### src/rtl/caliptra_apb_init_pkg.sv
// Shared types for the Caliptra APB initiator: bus widths, queued command,
// FSM state encoding and the held response.
package caliptra_apb_init_pkg;

  localparam int CALIPTRA_APB_ADDR_WIDTH = 32;
  localparam int CALIPTRA_APB_DATA_WIDTH = 32;
  localparam int CALIPTRA_APB_USER_WIDTH = 32;

  typedef struct packed {
    logic                               write;
    logic [CALIPTRA_APB_ADDR_WIDTH-1:0] addr;
    logic [CALIPTRA_APB_DATA_WIDTH-1:0] wdata;
    logic [CALIPTRA_APB_USER_WIDTH-1:0] user;
  } apb_cmd_t;

  localparam int APB_CMD_W = $bits(apb_cmd_t);

  typedef enum logic [1:0] {
    APB_IDLE   = 2'd0,
    APB_SETUP  = 2'd1,
    APB_ACCESS = 2'd2
  } apb_state_e;

  typedef struct packed {
    logic [CALIPTRA_APB_DATA_WIDTH-1:0] rdata;
    logic                               err;
    logic                               timeout;
  } apb_rsp_t;

endpackage

### src/rtl/caliptra_apb_init_fifo.sv
// In-order command buffer for the APB initiator. Pointers carry one extra
// wrap bit so full and empty are distinguished without a separate counter.
module caliptra_apb_init_fifo
  import caliptra_apb_init_pkg::*;
#(
  parameter int DEPTH = 4
) (
  input  logic                 clk_i,
  input  logic                 rst_ni,
  input  logic                 push_i,
  input  logic [APB_CMD_W-1:0] push_data_i,
  input  logic                 pop_i,
  output logic [APB_CMD_W-1:0] pop_data_o,
  output logic                 full_o,
  output logic                 empty_o
);

  localparam int PW = $clog2(DEPTH);

  logic [PW:0]          wr_ptr_q, wr_ptr_d;
  logic [PW:0]          rd_ptr_q, rd_ptr_d;
  logic [APB_CMD_W-1:0] mem_q [DEPTH];
  logic                 do_push, do_pop;

  assign full_o  = (wr_ptr_q[PW] != rd_ptr_q[PW]) &&
                   (wr_ptr_q[PW-1:0] == rd_ptr_q[PW-1:0]);
  assign empty_o = (wr_ptr_q == rd_ptr_q);

  assign do_push  = push_i && !full_o;
  assign do_pop   = pop_i && !empty_o;
  assign wr_ptr_d = wr_ptr_q + {{PW{1'b0}}, do_push};
  assign rd_ptr_d = rd_ptr_q + {{PW{1'b0}}, do_pop};

  // NOTE: state registers use <= so every flop samples pre-edge values;
  // blocking assignments here would create order-dependent races.
  always_ff @(posedge clk_i) begin
    if (!rst_ni) begin
      wr_ptr_q <= '0;
      rd_ptr_q <= '0;
    end else begin
      wr_ptr_q <= wr_ptr_d;
      rd_ptr_q <= rd_ptr_d;
    end
  end

  // NOTE: storage is deliberately not reset; the pointers alone define which
  // entries are valid, and resetting an array forces flops instead of RAM.
  always_ff @(posedge clk_i) begin
    if (do_push) begin
      mem_q[wr_ptr_q[PW-1:0]] <= push_data_i;
    end
  end

  assign pop_data_o = mem_q[rd_ptr_q[PW-1:0]];

endmodule

### src/rtl/caliptra_apb_initiator.sv
// Queued APB initiator: commands are buffered, issued as SETUP/ACCESS pairs and
// answered through a single response slot. Optional ACCESS timeout: CALIPTRA_APB_INIT_TIMEOUT_EN.
module caliptra_apb_initiator
  import caliptra_apb_init_pkg::*;
#(
  parameter int FIFO_DEPTH     = 4,
  parameter int TIMEOUT_CYCLES = 256
) (
  input  logic                               core_clk,
  input  logic                               cptra_rst_b,
  input  logic                               cmd_valid,
  output logic                               cmd_ready,
  input  logic                               cmd_write,
  input  logic [CALIPTRA_APB_ADDR_WIDTH-1:0] cmd_addr,
  input  logic [CALIPTRA_APB_DATA_WIDTH-1:0] cmd_wdata,
  input  logic [CALIPTRA_APB_USER_WIDTH-1:0] cmd_user,
  output logic                               rsp_valid,
  input  logic                               rsp_ready,
  output logic [CALIPTRA_APB_DATA_WIDTH-1:0] rsp_rdata,
  output logic                               rsp_err,
  output logic                               rsp_timeout,
  output logic                               psel,
  output logic                               penable,
  output logic                               pwrite,
  output logic [CALIPTRA_APB_ADDR_WIDTH-1:0] paddr,
  output logic [CALIPTRA_APB_DATA_WIDTH-1:0] pwdata,
  output logic [CALIPTRA_APB_USER_WIDTH-1:0] pauser,
  input  logic [CALIPTRA_APB_DATA_WIDTH-1:0] prdata,
  input  logic                               pready,
  input  logic                               pslverr
);

  apb_state_e           state_q, state_d;
  apb_cmd_t             push_cmd, head;
  logic [APB_CMD_W-1:0] head_raw;
  logic                 fifo_full, fifo_empty, push, access_done, tmo_hit;
  logic                 rsp_valid_q, rsp_valid_d;
  apb_rsp_t             rsp_q, rsp_d;

  assign push_cmd  = '{write: cmd_write, addr: cmd_addr, wdata: cmd_wdata, user: cmd_user};
  assign head      = apb_cmd_t'(head_raw);
  assign cmd_ready = !fifo_full;
  assign push      = cmd_valid && !fifo_full;

  caliptra_apb_init_fifo #(.DEPTH(FIFO_DEPTH)) u_fifo (
    .clk_i       (core_clk),
    .rst_ni      (cptra_rst_b),
    .push_i      (push),
    .push_data_i (push_cmd),
    .pop_i       (access_done),
    .pop_data_o  (head_raw),
    .full_o      (fifo_full),
    .empty_o     (fifo_empty)
  );

`ifdef CALIPTRA_APB_INIT_TIMEOUT_EN
  localparam int CNT_W = $clog2(TIMEOUT_CYCLES + 1);
  logic [CNT_W-1:0] tmo_cnt_q, tmo_cnt_d;

  // Counter holds the number of ACCESS cycles already completed.
  assign tmo_cnt_d = (state_q == APB_ACCESS) ? tmo_cnt_q + CNT_W'(1) : '0;
  assign tmo_hit   = (state_q == APB_ACCESS) && !pready &&
                     (tmo_cnt_q == CNT_W'(TIMEOUT_CYCLES - 1));

  always_ff @(posedge core_clk) begin
    if (!cptra_rst_b) tmo_cnt_q <= '0;
    else              tmo_cnt_q <= tmo_cnt_d;
  end
`else
  assign tmo_hit = 1'b0;
`endif

  assign access_done = (state_q == APB_ACCESS) && (pready || tmo_hit);

  always_ff @(posedge core_clk) begin
    if (!cptra_rst_b) state_q <= APB_IDLE;
    else              state_q <= state_d;
  end

  // A command pushed this cycle is already visible at the head next cycle,
  // which allows SETUP to follow acceptance immediately.
  always_comb begin
    state_d = state_q;
    unique case (state_q)
      APB_IDLE:   if ((!fifo_empty || push) && !rsp_valid_q) state_d = APB_SETUP;
      APB_SETUP:  state_d = APB_ACCESS;
      APB_ACCESS: if (access_done) state_d = APB_IDLE;
      default:    state_d = APB_IDLE;
    endcase
  end

  // NOTE: every combinational output gets a default first so no path leaves
  // it unassigned, which would otherwise infer a latch.
  always_comb begin
    psel    = 1'b0;
    penable = 1'b0;
    pwrite  = 1'b0;
    paddr   = '0;
    pwdata  = '0;
    pauser  = '0;
    if (state_q != APB_IDLE) begin
      psel    = 1'b1;
      penable = (state_q == APB_ACCESS);
      pwrite  = head.write;
      paddr   = head.addr;
      pwdata  = head.wdata;
      pauser  = head.user;
    end
  end

  always_comb begin
    rsp_valid_d = rsp_valid_q;
    rsp_d       = rsp_q;
    if (rsp_valid_q && rsp_ready) rsp_valid_d = 1'b0;
    if (access_done) begin
      rsp_valid_d = 1'b1;
      if (pready) begin
        rsp_d.rdata   = (!head.write && !pslverr) ? prdata : '0;
        rsp_d.err     = pslverr;
        rsp_d.timeout = 1'b0;
      end else begin
        rsp_d.rdata   = '0;
        rsp_d.err     = 1'b1;
        rsp_d.timeout = 1'b1;
      end
    end
  end

  always_ff @(posedge core_clk) begin
    if (!cptra_rst_b) begin
      rsp_valid_q <= 1'b0;
      rsp_q       <= '0;
    end else begin
      rsp_valid_q <= rsp_valid_d;
      rsp_q       <= rsp_d;
    end
  end

  assign rsp_valid   = rsp_valid_q;
  assign rsp_rdata   = rsp_q.rdata;
  assign rsp_err     = rsp_q.err;
  assign rsp_timeout = rsp_q.timeout;

endmodule

### config.mk
export PLATFORM = asap7
export DESIGN_NAME = caliptra_apb_initiator
export DESIGN_NICKNAME = d
export VERILOG_FILES = /design/src/rtl/caliptra_apb_init_pkg.sv /design/src/rtl/caliptra_apb_init_fifo.sv /design/src/rtl/caliptra_apb_initiator.sv
export SDC_FILE = /design/constraint.sdc
export NUM_CORES = 1
export LEC_CHECK = 0
export BUFFER_PORTS_ARGS = -buffer_cell BUFx2_ASAP7_75t_R
export CELL_PAD_IN_SITES_DETAIL_PLACEMENT = 1
export CELL_PAD_IN_SITES_GLOBAL_PLACEMENT = 1
export CORE_MARGIN = 1
export CORE_UTILIZATION = 47
export CORNER = TC
export CTS_BUF_LIST = BUFx4_ASAP7_75t_R BUFx8_ASAP7_75t_R
export CTS_CLUSTER_DIAMETER = 15
export DETAILED_ROUTE_END_ITERATION = 7
export GPL_ROUTABILITY_DRIVEN = 0
export PLACE_DENSITY = 0.93
export SLEW_MARGIN = 20
export SYNTH_ARGS = -nofsm -noshare
export SYNTH_HDL_FRONTEND = slang
export SYNTH_SLANG_ARGS = --single-unit
### constraint.sdc
# times in ps, capacitances in fF
create_clock -name core_clk -period 400 [get_ports core_clk]
set_input_delay 60 -clock core_clk [delete_from_list [all_inputs] [get_ports core_clk]]
set_output_delay 60 -clock core_clk [all_outputs]
set_load 0.5 [all_outputs]
# --- Word-level counts from Yosys, hierarchy flattened ---
# Memories as Yosys holds them, arrays and structs flattened. A register that Yosys moved wholly into a read port is not among the register bits.
# Index checks and enable logic that the tools add are counted.
classes:
  n_addsub: 2
  n_eq_ne: 7
  muxes: 16
  reduce_logical: 18
op_table:
  columns: ["op", "n"]
  rows:
  - ["32-bit 2-to-1 mux", 4]
  - ["34-bit 2-to-1 mux", 1]
  - ["1-bit logical AND", 8]
  - ["1-bit 2-to-1 mux", 7]
  - ["3-bit by 1-bit adder with 3-bit output", 2]
  - ["2-bit 2-to-1 mux", 3]
  - ["2-bit case mux with 3 select lines", 1]
  - ["1-bit logical NOT", 5]
  - ["2-bit nonzero test", 2]
  - ["3-bit == test", 1]
  - ["2-bit by 1-bit == test with 1-bit output (second input constant)", 1]
  - ["2-bit == test", 1]
  - ["2-bit == test (second input constant)", 1]
  - ["2-bit logical NOT", 1]
  - ["2-bit by 1-bit != test with 1-bit output (second input constant)", 1]
  - ["2-bit != test (second input constant)", 1]
  - ["2-bit AND reduction", 1]
  - ["1-bit logical OR", 1]
  - ["1-bit != test", 1]
word_totals:
  ff_bits: 43
  ramBits: 388
  inputBits: 135
  out_inout_bits: 135
  n_memories: 1
memory_table:
  columns: ["name", "words", "width", "read_ports", "rd_clocked_by_memory_dff", "wr", "line_no", "text"]
  rows:
  - ["u_fifo.mem_q", 4, 97, 1, 1, 1, "caliptra_apb_init_fifo.sv:22", "logic [APB_CMD_W-1:0] mem_q [DEPTH];"]

# --- Logic depth before layout (Yosys ltp) ---
depth:
  word_depth: 8
  depth_mapped: 7
  mapped_depth_nobuf: 4

# --- Modules after synthesis ---
# From an unflattened synthesis, not the netlist that was laid out.
hier_totals:
  hier_cells: 2480
  area_unflattened_um2: 303.862
modules_own_cells:
  columns: ["module", "n_inst", "cells_per_inst", "area_per_inst_um2", "seq_area_each_um2"]
  rows:
  - ["caliptra_apb_init_fifo", 1, 2200, 271.742, 114.890]
  - ["caliptra_apb_initiator", 1, 280, 32.120, 10.789]

# --- Least setup slack after synthesis ---
# No wires, ideal clock.
synth_timing:
  path_type: "reg-to-output"
  start: "register u_fifo.rd_ptr_q[1] (netlist name)"
  end: "output port paddr[10]"
  arrival_ps: 243.5
  required_time_ps: 340.0
  path_slack_ps: 96.5
  path_stages_with_launch: 7
  path_buffers: 3
  path_cell_list: "DFFHQNx1 -> BUFx2 -> BUFx2 -> BUFx2 -> NAND2x1 -> OA211x2 -> OA21x2"
synth_rtl:
  columns: ["element", "line_no", "text"]
  rows:
  - ["to (decl)", "caliptra_apb_initiator.sv:25", "output logic [CALIPTRA_APB_ADDR_WIDTH-1:0] paddr,"]

==> results.tsv <==
stage	metric	value	unit
run_status	outcome	complete, but fails checks	
run_status	failing checks	slew limit, setup timing	
hold_path	worst hold path type	input pin to flop	
routing	DRC	0	
floorplanning	IO Count	270	
grt	grt ovf	0	
timing	Setup TNS	-816	ps
power	static leakage	314	nW
cts	CTS buffer count	53	
timing	worst slew pin tran	362	ps
synthesis	top cell type's share of synthesized area	0.431	
floorplanning	Cell Rows	91	
cells_and_area	nets	2771	
synthesis	Distinct cells, synth	27	
timing	Final min period	426	ps
power	PwrDens	13900	mW/mm^2
timing	Setup Viol. Count Final	61	
timing	RSZ-0062 raised after global routing	yes	
hold_path	hold path startpoint	prdata[31]	
placement	Port-buffer cells	269	
routing	drt wl/cell	2.89	um
synthesis	post-synth top area cell	DFFHQNx1	
grt	first-pass GRT wire length	12100	um
timing	Hold Slack	7.21	ps
cells_and_area	Synth-to-Final Area Change	15.5	%
placement	Post-DP HPWL	4360	um
worst_setup_path	Setup Crit Path Kind	flop to output port	
synthesis	Mapped Area	292	um^2
cells_and_area	fin cells	2856	
timing	final clock skew	6.73	ps
synthesis	synth warn	1	
synthesis	sequential fraction of the synthesis area	0.431	
synthesis	Mapped Cells	2343	
routing	vias	23700	
worst_setup_path	worst-path maximum fanout	51	
cells_and_area	proportion of layout cells with a drive suffix above 1	0.387	
worst_setup_path	Startpoint Class	flop	
grt	Total GRT Usage	0.127	
placement	placed instance count	2605	
timing	Rel. slew slack	-0.131	
cts	CTS sink count	431	
worst_setup_path	WP data arrival	366	ps
timing	Max Clk Rate	2.35	GHz
grt	grt M2 use	0.280	
timing	fin crit share	1.06	
cells_and_area	diode count	0	
routing	drt pass-1 iters	4	
worst_setup_path	FF-to-FF Start	u_fifo.rd_ptr_q[1]	
routing	antenna viol nets, final	0	
worst_setup_path	WP data required	340	ps
synthesis	Yosys reg bits	431	
synthesis	Avg Inst Size Synth	0.124	um^2
cts	worst skew pair latency	89	ps
synthesis	net count after synthesis	2478	
worst_setup_path	crit end category	output port	
timing	Final Hold Viols	0	
floorplanning	Starting Density	0.478	
synthesis	ranking of synthesized cells by area	DFFHQNx1, AO21x1, OA211x2	
cts	root buffer cell	BUFx8	
floorplanning	Core Area	610	um^2
timing	Final Slew Violations	38	
grt	GRT M3 Usage	0.278	
grt	GR Util M4	0.0312	
grt	layer with the highest usage	M2	
routing	DRT Wirelength	8250	um
grt	vias in the first global route	22600	
floorplanning	width of the die	26.9	um
cts	CTS clock-pin slew for the worst setup and hold paths	15	ps
placement	post-place instance area	304	um^2
timing	worst setup margin	-25.7	ps
grt	pin count of the biggest net entering global routing	197	
power	Peak supply drop	0.00324	V
cts	clock buffer depth	3	
job	max-cap viol count	0	
worst_setup_path	crit path from	u_fifo.rd_ptr_q[0]	
cts	CTS tree	done	
cts	H-tree levels	2	
floorplanning	die area	724	um^2
floorplanning	die height	26.9	um
routing	Via-to-Cell Ratio	8.30	
cells_and_area	final instance area	337	um^2
routing	Detailed Route Iter0 Violations	570	
==> worst max-delay path, stage by stage, from the launching register on <==
cell and delay (ps):
DFFHQNx2 72, BUFx6f 27, BUFx10 26, OA211x2 70, OA21x2 27, BUFx2 20
==> logic make-up after synthesis <==
logic type,Yosys count,share of synthesized area
xor+xnor,7,0.00385
flops,431,0.431
simple gates,609,0.198
compound gates,726,0.254
buf+inv,570,0.113
==> state kept, by name (all words and copies together), names as in the netlist <==
signal	flops
u_fifo.rd_ptr_q	3
rsp_timeout	1
u_fifo.wr_ptr_q	3
rsp_rdata	32
rsp_valid	1
u_fifo.mem_q	388
rsp_err	1
state_q	2
==> final timing paths <==
kind / endpoint / slack [ps] / cells past startpoint
setup / recovery: paddr[1] / -26 / 5
hold / removal: rsp_rdata[31] / 7 / 3
setup reg to reg: u_fifo.mem_q[1][54] / -8 / 7
hold reg to reg: rsp_timeout / 60 / 2
==> power by group <==
| group | switching (mW) | internal (mW) | total, mW |
|---|---|---|---|
| Clock | 0.468 | 0.655 | 1.12 |
| Sequential | 0.219 | 2.08 | 2.30 |
| Combinational | 0.606 | 0.669 | 1.27 |
| Total | 1.29 | 3.40 | 4.69 |
==> what timing repair did <==
item                       in CTS  in global routing
hold endpoints to repair      131                  1
setup endpoints to repair      94                 92
hold buffers                  131                  1
setup buffers                   3                  9
gates resized for setup        33                 70
pin swaps                       4                 30
cloned                          2                 11
==> final cells by class <==
| class | instances | area [um^2] |
|---|---|---|
| flip-flops and latches | 431 | 126 |
| repair buffers | 472 | 42.4 |
| inverters | 336 | 14.8 |
| clock inverters | 6 | 0.379 |
| clock buffers | 87 | 13.8 |
| well taps | 182 | 5.31 |
| multi-input cells | 1342 | 134 |
| fillers | 4154 | 274 |
==> synthesized netlist by cell type <==
| cell | instances |
|---|---|
| DFFHQNx1 | 431 |
| INVx1 | 336 |
| AO21x1 | 259 |
| NAND2x1 | 198 |
| OA21x2 | 198 |
| AND4x1 | 197 |
| BUFx2 | 197 |
| OA211x2 | 194 |
| NOR2x1 | 99 |
| OR4x1 | 97 |
| AO21x2 | 36 |
| AO32x1 | 32 |
| BUFx3 | 25 |
| BUFx6f | 10 |
| AND3x1 | 6 |
| OR3x1 | 5 |
| AND2x2 | 4 |
| XNOR2x2 | 4 |
| XOR2x2 | 3 |
| AOI211x1 | 2 |
| BUFx4f | 2 |
| OA31x2 | 2 |
| OR5x1 | 2 |
| AND5x1 | 1 |
| AO31x2 | 1 |
| AOI21x1 | 1 |
| OAI21x1 | 1 |
==> layer usage <==
layer,routed length (um),share of wire
M4,960,0.12
M2,2800,0.34
M7,0,0
M6,0,0
M3,4260,0.52
M5,225,0.027
==> layout by cell type (no fill, tap or decap), drive strengths merged <==
cell type,count
AND2,4
OR5,2
AOI211,2
DFFHQN,431
AO21,295
OR3,5
NAND2,198
NOR2,99
AND3,6
XOR2,3
AO32,32
OA21,198
AOI21,1
AND5,1
OA211,194
AO31,1
OAI21,1
OR4,97
XNOR2,4
OA31,2
BUF,559
AND4,197
INV,342
==> metrics by stage <==
stage / utilization / worst slack [ps] / total power, mW
5_1_grt: 0.552 / -33.5 / 4.82
6_report: 0.552 / -25.7 / 4.69
4_1_cts: 0.540 / -7.74 / 4.66
3_5_place_dp: 0.498 / 67.6 / 3.53
3_3_place_gp: 0.498 / 69.0 / 3.49
2_1_floorplan: - / 96.5 / 3.33
(Power assumes the default switching activity.)
